<file path="config.mk">
export PLATFORM = ihp-sg13g2
export DESIGN_NAME = decode_seq_unit_flat
export DESIGN_NICKNAME = d
export VERILOG_FILES = /design/src/rtl/decode_pkg.sv /design/src/rtl/decode_seq_unit_if.sv /design/src/rtl/beat_seq.sv /design/src/rtl/decode_seq_unit.sv /design/src/flat_wrapper.sv
export SDC_FILE = /design/constraint.sdc
export NUM_CORES = 1
export LEC_CHECK = 0
export ABC_AREA = 1
export BUFFER_PORTS_ARGS = -buffer_cell sg13g2_buf_4
export CAP_MARGIN = 15
export CORE_ASPECT_RATIO = 1.75
export CORE_UTILIZATION = 41
export DETAILED_ROUTE_END_ITERATION = 6
export PLACE_DENSITY_LB_ADDON = 0.1
export SKIP_CTS_REPAIR_TIMING = 1
export SYNTH_ARGS = -nofsm -noshare
export SYNTH_HDL_FRONTEND = slang
export SYNTH_SLANG_ARGS = --single-unit
</file>
<file path="constraint.sdc">
create_clock -name clk -period 2.5 [get_ports clk]
set_clock_uncertainty 0.2 [all_clocks]
set_input_delay 0.25 -clock clk [delete_from_list [all_inputs] [get_ports clk]]
set_output_delay 0.25 -clock clk [all_outputs]
set_load 0.01 [all_outputs]
</file>
<file path="src/rtl/decode_pkg.sv">
// Shared definitions for the decode/sequencing front-end: opcodes, field
// positions, sequencer states and the multi-word beat count helper.
package decode_pkg;

  localparam logic [5:0] OPC_NOP = 6'h00;
  localparam logic [5:0] OPC_LDM = 6'h20;
  localparam logic [5:0] OPC_STM = 6'h28;

  localparam int OP_LSB  = 26;
  localparam int RD_LSB  = 22;
  localparam int RS_LSB  = 18;
  localparam int RT_LSB  = 14;
  localparam int IMM_LSB = 0;

  typedef enum logic {
    IDLE = 1'b0,
    SEQ  = 1'b1
  } seq_state_e;

  // Beats of an LDM/STM: rt+1, clamped to the configured maximum.
  function automatic int word_count(input int rt, input int max_words);
    int w;
    w = rt + 32'sd1;
    if (w > max_words) begin
      w = max_words;
    end else begin
      w = rt + 32'sd1;
    end
    return w;
  endfunction

endpackage

</file>
<file path="src/rtl/decode_seq_unit_if.sv">
// Fetch/control/datapath-side signal bundle of decode_seq_unit.
interface decode_seq_unit_if #(
  parameter int DATA_W = 32,
  parameter int REG_AW = 4,
  parameter int OPC_W  = 6,
  parameter int BEAT_W = 2
);
  logic [DATA_W-1:0] inst_in;
  logic [DATA_W-1:0] pc_in;
  logic              stall;
  logic              flush;
  logic              imm_ext;
  logic              call;
  logic              reg_dst;
  logic [DATA_W-1:0] rs_val;

  logic [OPC_W-1:0]  op_code;
  logic [REG_AW-1:0] rs;
  logic [REG_AW-1:0] rt;
  logic [REG_AW-1:0] rb;
  logic [REG_AW-1:0] rd_buf;
  logic [DATA_W-1:0] imm_out;
  logic [DATA_W-1:0] target;
  logic              eqz;
  logic              ltz;
  logic [BEAT_W-1:0] beat_idx;
  logic              last_beat;
  logic              hold_fetch;
  logic              uop_valid;
  logic              illegal_op;

  modport master (
    output inst_in, pc_in, stall, flush, imm_ext, call, reg_dst, rs_val,
    input  op_code, rs, rt, rb, rd_buf, imm_out, target, eqz, ltz,
           beat_idx, last_beat, hold_fetch, uop_valid, illegal_op
  );

  modport slave (
    input  inst_in, pc_in, stall, flush, imm_ext, call, reg_dst, rs_val,
    output op_code, rs, rt, rb, rd_buf, imm_out, target, eqz, ltz,
           beat_idx, last_beat, hold_fetch, uop_valid, illegal_op
  );
endinterface

</file>
<file path="src/rtl/beat_seq.sv">
// Multi-word sequencer: IDLE/SEQ FSM, beat counter, fetch hold and the
// instruction-register load enable.
module beat_seq
  import decode_pkg::*;
#(
  parameter int BEAT_W = 2
) (
  input  logic              clk,
  input  logic              clear,
  input  logic              stall,
  input  logic              flush,
  input  logic              multi,
  input  logic [BEAT_W-1:0] beat_last,
  output logic [BEAT_W-1:0] beat,
  output logic              last_beat,
  output logic              hold_fetch,
  output logic              ld_en
);

  seq_state_e        state_q, state_d;
  logic [BEAT_W-1:0] beat_q, beat_d;

  // Next state, beat and handshake outputs.
  always_comb begin
    state_d    = state_q;
    beat_d     = beat_q;
    last_beat  = 1'b1;
    hold_fetch = 1'b0;
    ld_en      = 1'b0;
    case (state_q)
      IDLE: begin
        if (multi) begin
          last_beat  = 1'b0;
          hold_fetch = 1'b1;
          if (flush) begin
            ld_en = 1'b1;
          end else if (!stall) begin
            state_d = SEQ;
            beat_d  = BEAT_W'(1);
          end else begin
            state_d = state_q;
          end
        end else begin
          ld_en = flush | ~stall;
        end
      end
      SEQ: begin
        last_beat  = (beat_q == beat_last);
        hold_fetch = ~last_beat;
        if (flush || (!stall && last_beat)) begin
          ld_en   = 1'b1;
          state_d = IDLE;
          beat_d  = {BEAT_W{1'b0}};
        end else if (!stall) begin
          beat_d = beat_q + BEAT_W'(1);
        end else begin
          beat_d = beat_q;
        end
      end
      default: begin
        state_d = IDLE;
        beat_d  = {BEAT_W{1'b0}};
      end
    endcase
  end

  // State and beat registers.
  always_ff @(posedge clk) begin
    if (clear) begin
      state_q <= IDLE;
      beat_q  <= {BEAT_W{1'b0}};
    end else begin
      state_q <= state_d;
      beat_q  <= beat_d;
    end
  end

  assign beat = beat_q;

endmodule

</file>
<file path="src/rtl/decode_seq_unit.sv">
// Decode front-end with internal LDM/STM beat sequencing.
// Optional misaligned-rd fault: define DECODE_RD_ALIGN_CHECK_EN.
module decode_seq_unit
  import decode_pkg::*;
#(
  parameter int DATA_W    = 32,
  parameter int REG_AW    = 4,
  parameter int IMM_W     = 14,
  parameter int OPC_W     = 6,
  parameter int MAX_WORDS = 4,
  parameter int CALL_REG  = 14
) (
  input logic               clk,
  input logic               clear,
  decode_seq_unit_if.slave  bus
);

  localparam int BEAT_W = $clog2(MAX_WORDS);

  logic [DATA_W-1:0] inst_q, inst_d, pc_q, pc_d;
  logic              valid_q, valid_d;
  logic [OPC_W-1:0]  op;
  logic [REG_AW-1:0] rd, rs, rt, rd_nb;
  logic [IMM_W-1:0]  imm, imm_sum;
  logic [BEAT_W-1:0] beat, beat_last;
  logic              multi_raw, misalign, multi, ld_en, last_beat, hold_fetch;
  int                words;

  assign op  = inst_q[OP_LSB +: OPC_W];
  assign rd  = inst_q[RD_LSB +: REG_AW];
  assign rs  = inst_q[RS_LSB +: REG_AW];
  assign rt  = inst_q[RT_LSB +: REG_AW];
  assign imm = inst_q[IMM_LSB +: IMM_W];

  // Beat count of the held instruction and its legality.
  always_comb begin
    words = 1;
    if ((op == OPC_W'(OPC_LDM)) || (op == OPC_W'(OPC_STM))) begin
      words = word_count(int'(rt), MAX_WORDS);
    end else begin
      words = 1;
    end
    multi_raw = (words > 1);
    beat_last = BEAT_W'(words - 1);
`ifdef DECODE_RD_ALIGN_CHECK_EN
    misalign = multi_raw && ((int'(rd) + words - 1) > ((2 ** REG_AW) - 1));
`else
    misalign = 1'b0;
`endif
    multi = multi_raw & ~misalign;
  end

  beat_seq #(.BEAT_W(BEAT_W)) u_beat_seq (
    .clk        (clk),
    .clear      (clear),
    .stall      (bus.stall),
    .flush      (bus.flush),
    .multi      (multi),
    .beat_last  (beat_last),
    .beat       (beat),
    .last_beat  (last_beat),
    .hold_fetch (hold_fetch),
    .ld_en      (ld_en)
  );

  // Instruction/PC register load; flush substitutes a bubble.
  always_comb begin
    inst_d  = inst_q;
    pc_d    = pc_q;
    valid_d = valid_q;
    if (ld_en) begin
      pc_d = bus.pc_in;
      if (bus.flush) begin
        inst_d  = {DATA_W{1'b0}};
        valid_d = 1'b0;
      end else begin
        inst_d  = bus.inst_in;
        valid_d = 1'b1;
      end
    end else begin
      inst_d = inst_q;
    end
  end

  // Decode pipeline register.
  always_ff @(posedge clk) begin
    if (clear) begin
      inst_q  <= {DATA_W{1'b0}};
      pc_q    <= {DATA_W{1'b0}};
      valid_q <= 1'b0;
    end else begin
      inst_q  <= inst_d;
      pc_q    <= pc_d;
      valid_q <= valid_d;
    end
  end

  assign rd_nb   = rd + REG_AW'(beat);
  assign imm_sum = imm + IMM_W'(beat);

  assign bus.op_code    = op;
  assign bus.rs         = rs;
  assign bus.rt         = rt;
  assign bus.rb         = bus.reg_dst ? rd_nb : rt;
  assign bus.rd_buf     = bus.call ? REG_AW'(CALL_REG) : rd_nb;
  assign bus.imm_out    = bus.imm_ext ? {{(DATA_W-IMM_W){imm_sum[IMM_W-1]}}, imm_sum}
                                      : {{(DATA_W-IMM_W){1'b0}}, imm_sum};
  assign bus.target     = pc_q + {{(DATA_W-IMM_W){imm[IMM_W-1]}}, imm};
  assign bus.eqz        = (bus.rs_val == {DATA_W{1'b0}});
  assign bus.ltz        = bus.rs_val[DATA_W-1];
  assign bus.beat_idx   = beat;
  assign bus.last_beat  = last_beat;
  assign bus.hold_fetch = hold_fetch;
  assign bus.uop_valid  = valid_q & ~misalign;
  assign bus.illegal_op = misalign;

endmodule

</file>
<file path="src/flat_wrapper.sv">
// flat-port wrapper written by rule: the top's interface ports become plain ports
module decode_seq_unit_flat import decode_pkg::*;
#(
  parameter int DATA_W    = 32,
  parameter int REG_AW    = 4,
  parameter int IMM_W     = 14,
  parameter int OPC_W     = 6,
  parameter int MAX_WORDS = 4,
  parameter int CALL_REG  = 14
)
  (clk, clear, bus_inst_in, bus_pc_in, bus_stall, bus_flush, bus_imm_ext, bus_call, bus_reg_dst, bus_rs_val, bus_op_code, bus_rs, bus_rt, bus_rb, bus_rd_buf, bus_imm_out, bus_target, bus_eqz, bus_ltz, bus_beat_idx, bus_last_beat, bus_hold_fetch, bus_uop_valid, bus_illegal_op);
  decode_seq_unit_if #(.DATA_W(DATA_W), .REG_AW(REG_AW), .OPC_W(OPC_W), .BEAT_W(($clog2(MAX_WORDS)))) bus_i ();
  input logic clk;
  input logic clear;
  input wire logic [$bits(bus_i.inst_in)-1:0] bus_inst_in;
  input wire logic [$bits(bus_i.pc_in)-1:0] bus_pc_in;
  input wire logic [$bits(bus_i.stall)-1:0] bus_stall;
  input wire logic [$bits(bus_i.flush)-1:0] bus_flush;
  input wire logic [$bits(bus_i.imm_ext)-1:0] bus_imm_ext;
  input wire logic [$bits(bus_i.call)-1:0] bus_call;
  input wire logic [$bits(bus_i.reg_dst)-1:0] bus_reg_dst;
  input wire logic [$bits(bus_i.rs_val)-1:0] bus_rs_val;
  output wire logic [$bits(bus_i.op_code)-1:0] bus_op_code;
  output wire logic [$bits(bus_i.rs)-1:0] bus_rs;
  output wire logic [$bits(bus_i.rt)-1:0] bus_rt;
  output wire logic [$bits(bus_i.rb)-1:0] bus_rb;
  output wire logic [$bits(bus_i.rd_buf)-1:0] bus_rd_buf;
  output wire logic [$bits(bus_i.imm_out)-1:0] bus_imm_out;
  output wire logic [$bits(bus_i.target)-1:0] bus_target;
  output wire logic [$bits(bus_i.eqz)-1:0] bus_eqz;
  output wire logic [$bits(bus_i.ltz)-1:0] bus_ltz;
  output wire logic [$bits(bus_i.beat_idx)-1:0] bus_beat_idx;
  output wire logic [$bits(bus_i.last_beat)-1:0] bus_last_beat;
  output wire logic [$bits(bus_i.hold_fetch)-1:0] bus_hold_fetch;
  output wire logic [$bits(bus_i.uop_valid)-1:0] bus_uop_valid;
  output wire logic [$bits(bus_i.illegal_op)-1:0] bus_illegal_op;
  assign bus_i.inst_in = bus_inst_in;
  assign bus_i.pc_in = bus_pc_in;
  assign bus_i.stall = bus_stall;
  assign bus_i.flush = bus_flush;
  assign bus_i.imm_ext = bus_imm_ext;
  assign bus_i.call = bus_call;
  assign bus_i.reg_dst = bus_reg_dst;
  assign bus_i.rs_val = bus_rs_val;
  assign bus_op_code = bus_i.op_code;
  assign bus_rs = bus_i.rs;
  assign bus_rt = bus_i.rt;
  assign bus_rb = bus_i.rb;
  assign bus_rd_buf = bus_i.rd_buf;
  assign bus_imm_out = bus_i.imm_out;
  assign bus_target = bus_i.target;
  assign bus_eqz = bus_i.eqz;
  assign bus_ltz = bus_i.ltz;
  assign bus_beat_idx = bus_i.beat_idx;
  assign bus_last_beat = bus_i.last_beat;
  assign bus_hold_fetch = bus_i.hold_fetch;
  assign bus_uop_valid = bus_i.uop_valid;
  assign bus_illegal_op = bus_i.illegal_op;
  decode_seq_unit #(.DATA_W(DATA_W), .REG_AW(REG_AW), .IMM_W(IMM_W), .OPC_W(OPC_W), .MAX_WORDS(MAX_WORDS), .CALL_REG(CALL_REG)) u_core (.clk(clk), .clear(clear), .bus(bus_i));
endmodule
</file>
==> results.ini, run 1 <==
[critical_path]
reg2reg_to = u_core.inst_q[7]
start_kind = flop
timing.rr.start = u_core.inst_q[26]
crit_slowest_cell = dfrbpq_2
criticalPathCategory = flop to output pin
cp_cell_sequence = buf_2 -> nand2_2 -> o21ai_1 -> nand2_2 -> nand3_1 -> nand3_1 -> nand2_2 -> nand2_2 -> nand2_2 -> nand3_1 -> nand2_2 -> nand3_1 -> a21oi_2 -> nand3_1 -> o21ai_1 -> nand2_2 -> nand2_2 -> nand2_2 -> nand2_2 -> nand3_1 -> nand3_1 -> nand2_2 -> buf_8
worst_setup_path_end_kind = output pin
critPathArrivalTime_ns = 2.38
crit_family = simple AND/OR/NAND/NOR gates
r2r_slack_ns = 0.26
slowest_delay_ns = 0.20
reg2reg_depth = 17
cp_max_fo = 3
path_buf_inv = 2
crit_top_cell = nand2_2
worstPathRequired_ns = 2.05

[clocking]
numCtsBuffers = 17
clkTransAtPathRegs_ns = 0.03
insertion_delay_ns = 0.30
cts_root_buf = buf_8
clock_sinks = 68
cts_htree_levels = 4
cts_tree = done
clock_path_buffers = 2

[global_route]
grt_antenna_before_repair = 0
grt_max_degree = 17
grt_pass1_vias = 5071
grt_pass1_wl_um = 34210
gr-total-overflow = 0
grt_usage_pct = 9.307

[floorplan]
die_y_um = 227.9
core-area_um2 = 20770
io-pin-count = 197
die_w_um = 145.2
core.rowCount = 50
initial_core_util_pct = 41.97
nWellTaps = 0
dieArea_um2 = 33100

[cells_and_area]
n_antenna_cell = 0
fin_area_um2 = 14300
final_core_util_pct = 68.82
nNetsFinal = 1162
drive_gt1_share_pct = 26.01
syn2layout_area_growth_pct = 63.96
nFillCells = 1014

[yosys]
synthCells = 685
ys_ff_latch = 68
synthesis.area_um2 = 8720
yosys_warnings = 1
synthFlopType = dfrbpq_1
yosys.cell_types.count = 31
syn_avg_cell_area_um2 = 12.73
seq_area_frac_synth_pct = 38.21
synth_top_area_share_pct = 38.21
synth_area_leader_cell = dfrbpq_1
synthTopCellsByArea = dfrbpq_1 38%, nor2_1 7.2%, a21oi_1 6.7%, nand2_1 6.7%, xor2_1 6.3%

[route]
drc = 0
vias = 5346
drt-vias-per-instance = 5.001
wl_per_cell_um = 22.12
dr.pass1.iters = 4
wirelength_um = 23650
drtIter0Drc = 311
antenna_left = 0

[timing]
period_minus_slack_ns = 2.827
hold_viol = 0
finalCritPeriodShare_pct = 113.1
tns_ns = -6.121
worst_slack_ns = -0.3267
final-max-slew-violation-count = 0
whs_ns = 0.05276
drv_fanout = 1
fmax_mhz = 353.8
setup_viol = 34
tightest_slew_ns = 0.2065
rsz0062_at_grt = yes
slew_headroom_pct = 91.76

[power]
netSwitchingPower_w = 0.0007215
power_frac_seq_pct = 44.1
leakagePower_nw = 538.2
p_int_w = 0.002872
p_per_area_nw_per_um2 = 251.4
totalPowerFinal_w = 0.003594
switching_share_pct = 20.08
clkPwrFrac_pct = 38.1
comb_power_share_pct = 17.8
max-vdd-ir-drop_v = 0.004478

[run_status]
violations = max-fanout violations, negative setup slack
status = complete, but fails checks

[place]
portBuffers = 195
hpwl_um = 19120
place_congestion = 0.5786
placed_cell_area_um2 = 12130

[min_path]
hold_path_startpoint = bus_flush
hold_path_end = u_core.inst_q[9]
hp-class = input pin to flop
holdPathStages = 4

[job]
max_cap_violations = 0

==> kinds of logic (layout without fill, tap and decap cells) <==
group | count (synthesis) | count (layout) | synth area share (%)
AOI/OAI and AO/OA | 152 | 152 | 16.74
xor gates and xnor gates | 66 | 66 | 10.99
buffers and inverters | 155 | 472 | 11.24
DFF | 68 | 68 | 38.21
other | 2 | 69 | 0.1665
and+or+nand+nor | 242 | 242 | 22.66
==> power groups by stage <==
stage | clock network, W | registers, W | logic [W]
floorplan | 0 | 0.00158 | 0.000264
global placement | 0 | 0.00159 | 0.000543
detailed placement | 0 | 0.00159 | 0.000553
CTS | 0.00139 | 0.00158 | 0.000556
global route | 0.00144 | 0.00159 | 0.000700
finish | 0.00137 | 0.00158 | 0.000640
==> per-layer routing <==
layer | GRT usage [%] | wire length (µm) | vias up
Metal4 | 0.2111 | 748 | 0
Metal3 | 12.31 | 8540 | 126
Metal1 | - | - | 2921
Metal5 | 0 | 0 | -
Metal2 | 26.65 | 14360 | 2299
==> flip-flops by register name, summed over array words and instances, names as in the netlist <==
name	cells
u_core.valid_q	1
u_core.inst_q	32
u_core.pc_q	32
u_core.u_beat_seq.state_q	1
u_core.u_beat_seq.beat	2
==> final cells by class <==
type	count	area (µm²)	share of cell area, %
timing repair buffer	348	4636	32.42
clock buffer	17	749.3	5.241
multi-input combinational	460	4491	31.41
clock inverter	12	65.32	0.4569
sequential	68	3337	23.34
tie	69	500.8	3.503
inverter	95	518.9	3.629
==> metrics by stage <==
step	setup slack, ns	std cells
after floorplan	0.03102	752
after global placement	0.03436	958
after detailed placement	-0.06689	958
after CTS	-0.4094	987
after global routing	-0.5370	1069
final	-0.3267	1069
==> worst max path at each step <==
stage / startpoint / endpoint / slack, ns / cells after the start
2_1_floorplan: u_core.u_beat_seq.beat[1] / bus_imm_out[15] / 0.03 / 17
3_3_place_gp: u_core.inst_q[1] / bus_imm_out[30] / 0.03 / 17
3_5_place_dp: u_core.inst_q[1] / bus_imm_out[21] / -0.07 / 17
4_1_cts: u_core.inst_q[1] / bus_imm_out[21] / -0.41 / 17
5_1_grt: u_core.pc_q[0] / bus_target[31] / -0.54 / 23
6_report: u_core.inst_q[1] / bus_target[31] / -0.33 / 23
==> synthesized netlist by cell type (all sizes together), types with 3 or more instances <==
library cell and count:
nand2 98, nor4 8, inv 95, and2 3
buf 60, xnor2 28, nand2b 7, xor2 38
nand3 18, o21ai 51, a21oi 65, dfrbpq 68
nor2 87, nor2b 14, a22oi 32, nand4 3
==> worst reg2reg max path, stage delays in order (launching register included) <==
cell	delay [ns]
dfrbpq_1	0.19
nor2_1	0.07
and3_1	0.14
inv_1	0.04
a21oi_1	0.10
nand2b_1	0.10
nor2_1	0.05
a21oi_1	0.12
nand2_1	0.13
nor2_1	0.14
nand2_1	0.12
nand2_2	0.11
inv_2	0.08
nor2_2	0.15
buf_8	0.14
buf_4	0.11
a22oi_1	0.06
nor2_1	0.07
==> cell usage in the layout (no fill, tap or decap), types with 16 or more instances in the layout <==
cell type | synthesis | routed
nand2_1 | 80 | 59
xnor2_1 | 28 | 28
buf_4 | 0 | 195
a22oi_1 | 32 | 32
o21ai_1 | 51 | 51
nand2_2 | 18 | 39
nand3_1 | 18 | 18
dlygate4sd3_1 | 0 | 66
nor2_1 | 86 | 86
inv_1 | 94 | 106
a21oi_1 | 64 | 62
dfrbpq_1 | 68 | 65
buf_16 | 0 | 16
xor2_1 | 38 | 38
tiehi | 1 | 68
buf_1 | 54 | 74
Power figures use the tool's default switching activity.
==> run 2, diff against run 1 <==
--- a/config.mk
+++ b/config.mk
@@ -11,3 +11,3 @@
 export CORE_ASPECT_RATIO = 1.75
-export CORE_UTILIZATION = 41
+export CORE_UTILIZATION = 45
 export DETAILED_ROUTE_END_ITERATION = 6
--- a/constraint.sdc
+++ b/constraint.sdc
@@ -4,2 +4,2 @@
 set_output_delay 0.25 -clock clk [all_outputs]
-set_load 0.01 [all_outputs]
+set_load 0.005 [all_outputs]
==> results.ini, run 2 (synthesis results as in run 1) <==
[place]
place_inst = 965  ; +0.73%
portBuffers = 195  ; unchanged
hpwl_um = 19250  ; +0.67%
place_congestion = 0.5826  ; +0.69%

[route]
dr.pass1.iters = 4  ; unchanged
vias = 5491  ; +2.7%
drt-vias-per-instance = 5.084  ; +1.7%
wirelength_um = 24230  ; +2.4%
antenna_left = 0  ; unchanged
drc = 0  ; unchanged
wl_per_cell_um = 22.43  ; +1.4%
drtIter0Drc = 284  ; -8.7%

[critical_path]
reg2reg_to = u_core.inst_q[11]
cp_cell_sequence = nor2_2 -> o21ai_1 -> nand2_2 -> nand3_1 -> nand3_1 -> nand3_1 -> nand3_1 -> nand2_1 -> nand3_1 -> nand2_1 -> nand3_1 -> nand2_2 -> nand4_1 -> nand2_2 -> nand2_2 -> nand2_2 -> nand2_2 -> nand2_2 -> nand3_1 -> nand2_1 -> nand2_1 -> nand2_1 -> buf_4
worst_setup_path_end_kind = output pin
cp-endpoint = bus_target[30]
critPathLaunch = u_core.inst_q[1]
crit_slowest_cell = dfrbpq_2
r2r_slack_ns = 0.23  ; -0.03 ns
start_kind = flop
crit_family = simple AND/OR/NAND/NOR gates
timing.rr.start = u_core.inst_q[26]
reg2reg_depth = 16  ; -1
worstPathRequired_ns = 2.05  ; about the same
cp_max_fo = 5  ; +2
slowest_delay_ns = 0.21  ; about the same
crit_cells = 23  ; unchanged
path_buf_inv = 1  ; -1
critPathArrivalTime_ns = 2.39  ; about the same
criticalPathCategory = flop to output pin

[floorplan]
die_w_um = 140.2  ; -3.4%
io-pin-count = 197  ; unchanged
nWellTaps = 0  ; unchanged
dieArea_um2 = 30730  ; -7.2%
die_y_um = 219.2  ; -3.8%
core-area_um2 = 18990  ; -8.6%
core.rowCount = 48  ; -4.0%
initial_core_util_pct = 45.93  ; +4.0 points

[clocking]
insertion_delay_ns = 0.29  ; about the same
clock_path_buffers = 2  ; unchanged
numCtsBuffers = 17  ; unchanged
cts_tree = done
cts_htree_levels = 4  ; unchanged
cts_root_buf = buf_8
clock_sinks = 68  ; unchanged
clkTransAtPathRegs_ns = 0.03  ; about the same

[min_path]
hp-class = input pin to flop
hold_path_startpoint = bus_pc_in[7]

[timing]
drv_fanout = 1  ; unchanged
tightest_slew_ns = 0.2297  ; +0.02321 ns
slew_headroom_pct = 90.84  ; -0.93 points
period_minus_slack_ns = 2.838  ; +0.01170 ns
tns_ns = -5.776  ; +0.3449 ns
setup_viol = 36  ; +5.9%
final-max-slew-violation-count = 0  ; unchanged
whs_ns = -0.01988  ; -0.07264 ns
hold_viol = 1  ; +1
rsz0062_at_grt = yes
finalCritPeriodShare_pct = 113.5  ; +0.47 points
fmax_mhz = 352.3  ; -0.41%
worst_slack_ns = -0.3384  ; -0.01170 ns

[power]
switching_share_pct = 19.64  ; -0.44 points
leakagePower_nw = 419.9  ; -22%
netSwitchingPower_w = 0.0007029  ; -2.6%
max-vdd-ir-drop_v = 0.004406  ; -1.6%
comb_power_share_pct = 17.6  ; -0.2 points
clkPwrFrac_pct = 38.1  ; about the same
p_int_w = 0.002876  ; +0.15%
p_per_area_nw_per_um2 = 245.7  ; -2.3%
power_frac_seq_pct = 44.3  ; +0.2 points

[cells_and_area]
syn2layout_area_growth_pct = 67.08
layout_commonest_cell = buf_4
n_antenna_cell = 0  ; unchanged
nNetsFinal = 1173  ; +0.95%
fin_cells = 1080  ; +1.0%
layout_common_cells = 175 x buf_4, 106 x inv_1, 84 x nor2_1
drive_gt1_share_pct = 26.67  ; +0.66 points

[global_route]
grt_pass1_vias = 5078  ; +0.14%
grt_usage_pct = 9.964  ; +0.66 points
grt_max_degree = 17  ; unchanged
grt_pass1_wl_um = 34320  ; +0.32%
gr-total-overflow = 0  ; unchanged
grt_antenna_before_repair = 0  ; unchanged

[run_status]
violations = negative hold slack, max-fanout violations, negative setup slack
status = complete, but fails checks

[job]
max_cap_violations = 0  ; unchanged

## run 2: cell count changes in the layout (fill, tap and decap cells not counted), sizes merged
cell	before	now
buf	299	312
dlygate4sd3	66	64
## run 2: tightest hold or removal path, cell delays in order
cell and delay [ns]:
buf_4 0.06, o21ai_1 0.09, a21oi_1 0.04
## run 2: through the flow
stage / hold WS [ns] / utilization (%) / cell area [µm²] / total power, W / setup WS (ns)
floorplan: 0.07908 / - / 9206 / 0.001827 / 0.1297
global placement: 0.08954 / 64.09 / 12170 / 0.002114 / 0.07109
global route: 0.003870 / 76.74 / 14570 / 0.003701 / -0.5014
detailed placement: 0.09963 / 64.09 / 12170 / 0.002127 / -0.0007248
CTS: -0.1013 / 68.38 / 12980 / 0.003501 / -0.4027
finish: -0.01988 / 76.74 / 14570 / 0.003580 / -0.3384
## run 2: routing by layer
metal / track usage [%] / up-vias / share of wire [%] / routed length (µm)
Metal1: - / 2943 / - / -
Metal2: 27.65 / 2397 / 59 / 14180
Metal3: 13.71 / 151 / 37 / 9075
Metal4: 0.1198 / 0 / 4.0 / 971
Metal5: 0 / - / 0 / 0
## run 2: cell type report
cell class | instances | area, µm²
tie cells | 69 | 500.8
repair buffers | 359 | 4888
inverters | 95 | 518.9
clock buffers | 17 | 749.3
fillers | 851 | 4416
multi-input cells | 460 | 4511
clock inverters | 12 | 65.32
flip-flops and latches | 68 | 3337
## run 2: worst min path at each step
stage / end / slack [ns] / cells after the start
2_1_floorplan: u_core.pc_q[7] / 0.08 / 2
3_3_place_gp: u_core.pc_q[7] / 0.09 / 2
3_5_place_dp: u_core.pc_q[7] / 0.1 / 2
4_1_cts: u_core.valid_q / -0.10 / 2
5_1_grt: u_core.u_beat_seq.state_q / 0.004 / 3
6_report: u_core.pc_q[7] / -0.02 / 3
## run 2: power by group through the flow
stage               registers, W  logic (W)  clock network (W)
finish                   0.00159   0.000629            0.00136
global route             0.00159   0.000684            0.00143
CTS                      0.00158   0.000535            0.00138
detailed placement       0.00160   0.000532                  0
global placement         0.00159   0.000522                  0
floorplan                0.00158   0.000244                  0
==> run 3, diff against run 2 <==
Settings changed: CORE_UTILIZATION 45 to 25, GPL_ROUTABILITY_DRIVEN set to 0.
==> results.ini, run 3 (synthesis results as in run 1) <==
[run_status]
status = complete, but fails checks
violations = negative hold slack, max-fanout violations, negative setup slack

[critical_path]
cp_max_fo = 3  ; -2
cp_cell_sequence = nand2_2 -> o21ai_1 -> nand2_2 -> nand3_1 -> nand3_1 -> buf_4 -> nand2_2 -> nand2_2 -> nand2_2 -> nand3_1 -> nand2_2 -> nand3_1 -> a21oi_2 -> nand3_1 -> o21ai_1 -> nand2_2 -> nand2_2 -> nand2_2 -> nand2_2 -> nand3_1 -> nand3_1 -> nand2_2 -> buf_8
criticalPathCategory = flop to output pin
crit_top_cell = nand2_2
crit_slowest_cell = dfrbpq_2
start_kind = flop
worstPathRequired_ns = 2.05  ; about the same
slowest_delay_ns = 0.19  ; -0.02 ns
worst_setup_path_end_kind = output pin
critPathArrivalTime_ns = 2.37  ; -0.02 ns

[route]
dr.pass1.iters = 4  ; unchanged
drt-vias-per-instance = 4.745  ; -6.7%
wirelength_um = 24550  ; +1.3%
wl_per_cell_um = 22.77  ; +1.5%
vias = 5115  ; -6.8%
antenna_left = 0  ; unchanged
drc = 0  ; unchanged
drtIter0Drc = 244  ; -14%

[clocking]
clock_sinks = 68  ; unchanged
cts_root_buf = buf_8
cts_htree_levels = 4  ; unchanged
clkTransAtPathRegs_ns = 0.03  ; about the same
numCtsBuffers = 17  ; unchanged
clock_path_buffers = 2  ; unchanged
insertion_delay_ns = 0.30  ; about the same
cts_tree = done

[floorplan]
nWellTaps = 0  ; unchanged
core-area_um2 = 34020  ; +79%
die_w_um = 176.2  ; +26%
die_y_um = 282.1  ; +29%
dieArea_um2 = 49690  ; +62%
core.rowCount = 64  ; +33%
initial_core_util_pct = 25.63  ; -20 points
io-pin-count = 197  ; unchanged

[place]
place_inst = 968  ; +0.31%
hpwl_um = 20880  ; +8.5%
placed_cell_area_um2 = 12180  ; +0.10%
portBuffers = 195  ; unchanged

[global_route]
grt_usage_pct = 6.526  ; -3.4 points
grt_antenna_before_repair = 0  ; unchanged
grt_pass1_wl_um = 35580  ; +3.7%
gr-total-overflow = 0  ; unchanged
grt_pass1_vias = 5029  ; -0.96%
grt_max_degree = 17  ; unchanged

[cells_and_area]
fin_cells = 1078  ; -0.19%
syn2layout_area_growth_pct = 64.32
drive_gt1_share_pct = 26.35  ; -0.32 points
fin_area_um2 = 14330  ; -1.7%
layout_common_cells = 194 x buf_4, 106 x inv_1, 84 x nor2_1
final_core_util_pct = 42.11  ; -35 points
nNetsFinal = 1171  ; -0.17%
n_antenna_cell = 0  ; unchanged
layout_commonest_cell = buf_4

[power]
max-vdd-ir-drop_v = 0.01597  ; +260%
p_per_area_nw_per_um2 = 250.6  ; +2.0%
leakagePower_nw = 1322  ; +210%
totalPowerFinal_w = 0.003590  ; +0.30%

[timing]
drv_fanout = 1  ; unchanged
final-max-slew-violation-count = 0  ; unchanged
period_minus_slack_ns = 2.819  ; -0.01945 ns
tightest_slew_ns = 0.2494  ; +0.01972 ns
finalCritPeriodShare_pct = 112.8  ; -0.78 points
whs_ns = -0.001791  ; +0.01809 ns
rsz0062_at_grt = yes
fmax_mhz = 354.7  ; +0.69%
setup_viol = 36  ; unchanged
worst_slack_ns = -0.3190  ; +0.01945 ns
hold_viol = 1  ; unchanged
slew_headroom_pct = 90.05  ; -0.79 points
tns_ns = -4.378  ; +1.398 ns

[job]
max_cap_violations = 0  ; unchanged

[min_path]
hp-class = input pin to flop

-- run 3: cell count changes in the layout (fill, tap and decap cells not counted), moves of 2 or more --
cell,change
buf_8,-22
buf_4,+19
buf_1,-2
buf_2,+2
-- run 3: layer usage --
metal	part of all wire, %	track usage [%]	wire, µm
Metal2	58	16.94	14180
Metal3	42	9.864	10230
Metal4	0.53	0	131
Metal5	0	0	0
-- run 3: power by group --
part | internal (W) | switching [W]
clock network | 0.000971 | 0.000420
logic | 0.000353 | 0.000262
registers | 0.00155 | 0.0000356
-- run 3: area by class of cell --
| class | count | area (µm²) |
|---|---|---|
| Clock inverter | 12 | 65.32 |
| Sequential cell | 68 | 3339 |
| Tie cell | 69 | 500.8 |
| Timing Repair Buffer | 357 | 4665 |
| Inverter | 95 | 518.9 |
| Clock buffer | 17 | 749.3 |
| Fill cell | 2245 | 19700 |
| Multi-Input combinational cell | 460 | 4491 |
-- run 3: worst paths after layout --
check / from / end / slack [ns] / cells after the start
worst min register to register: u_core.pc_q[7] / u_core.pc_q[7] / 0.10 / 2
worst max register to register: u_core.inst_q[28] / u_core.pc_q[28] / 0.34 / 16
worst min-delay path: bus_stall / u_core.u_beat_seq.state_q / -0.002 / 3
worst max-delay path: u_core.inst_q[0] / bus_target[31] / -0.32 / 23
-- run 3: stage by stage --
stage,setup WS [ns],hold WS [ns]
floorplan,0.1297,0.07908
global placement,-0.02845,0.08983
detailed placement,-0.05974,0.09543
CTS,-0.3910,-0.1038
global route,-0.5969,0.00006456
finish,-0.3190,-0.001791
-- run 3: worst max-delay path: cells and delay by family (launching register included) --
family / cells / cell delay [ns]
compound gates: 3 / 0.40
simple gates: 18 / 1.30
flops: 1 / 0.19
buf+inv: 2 / 0.18
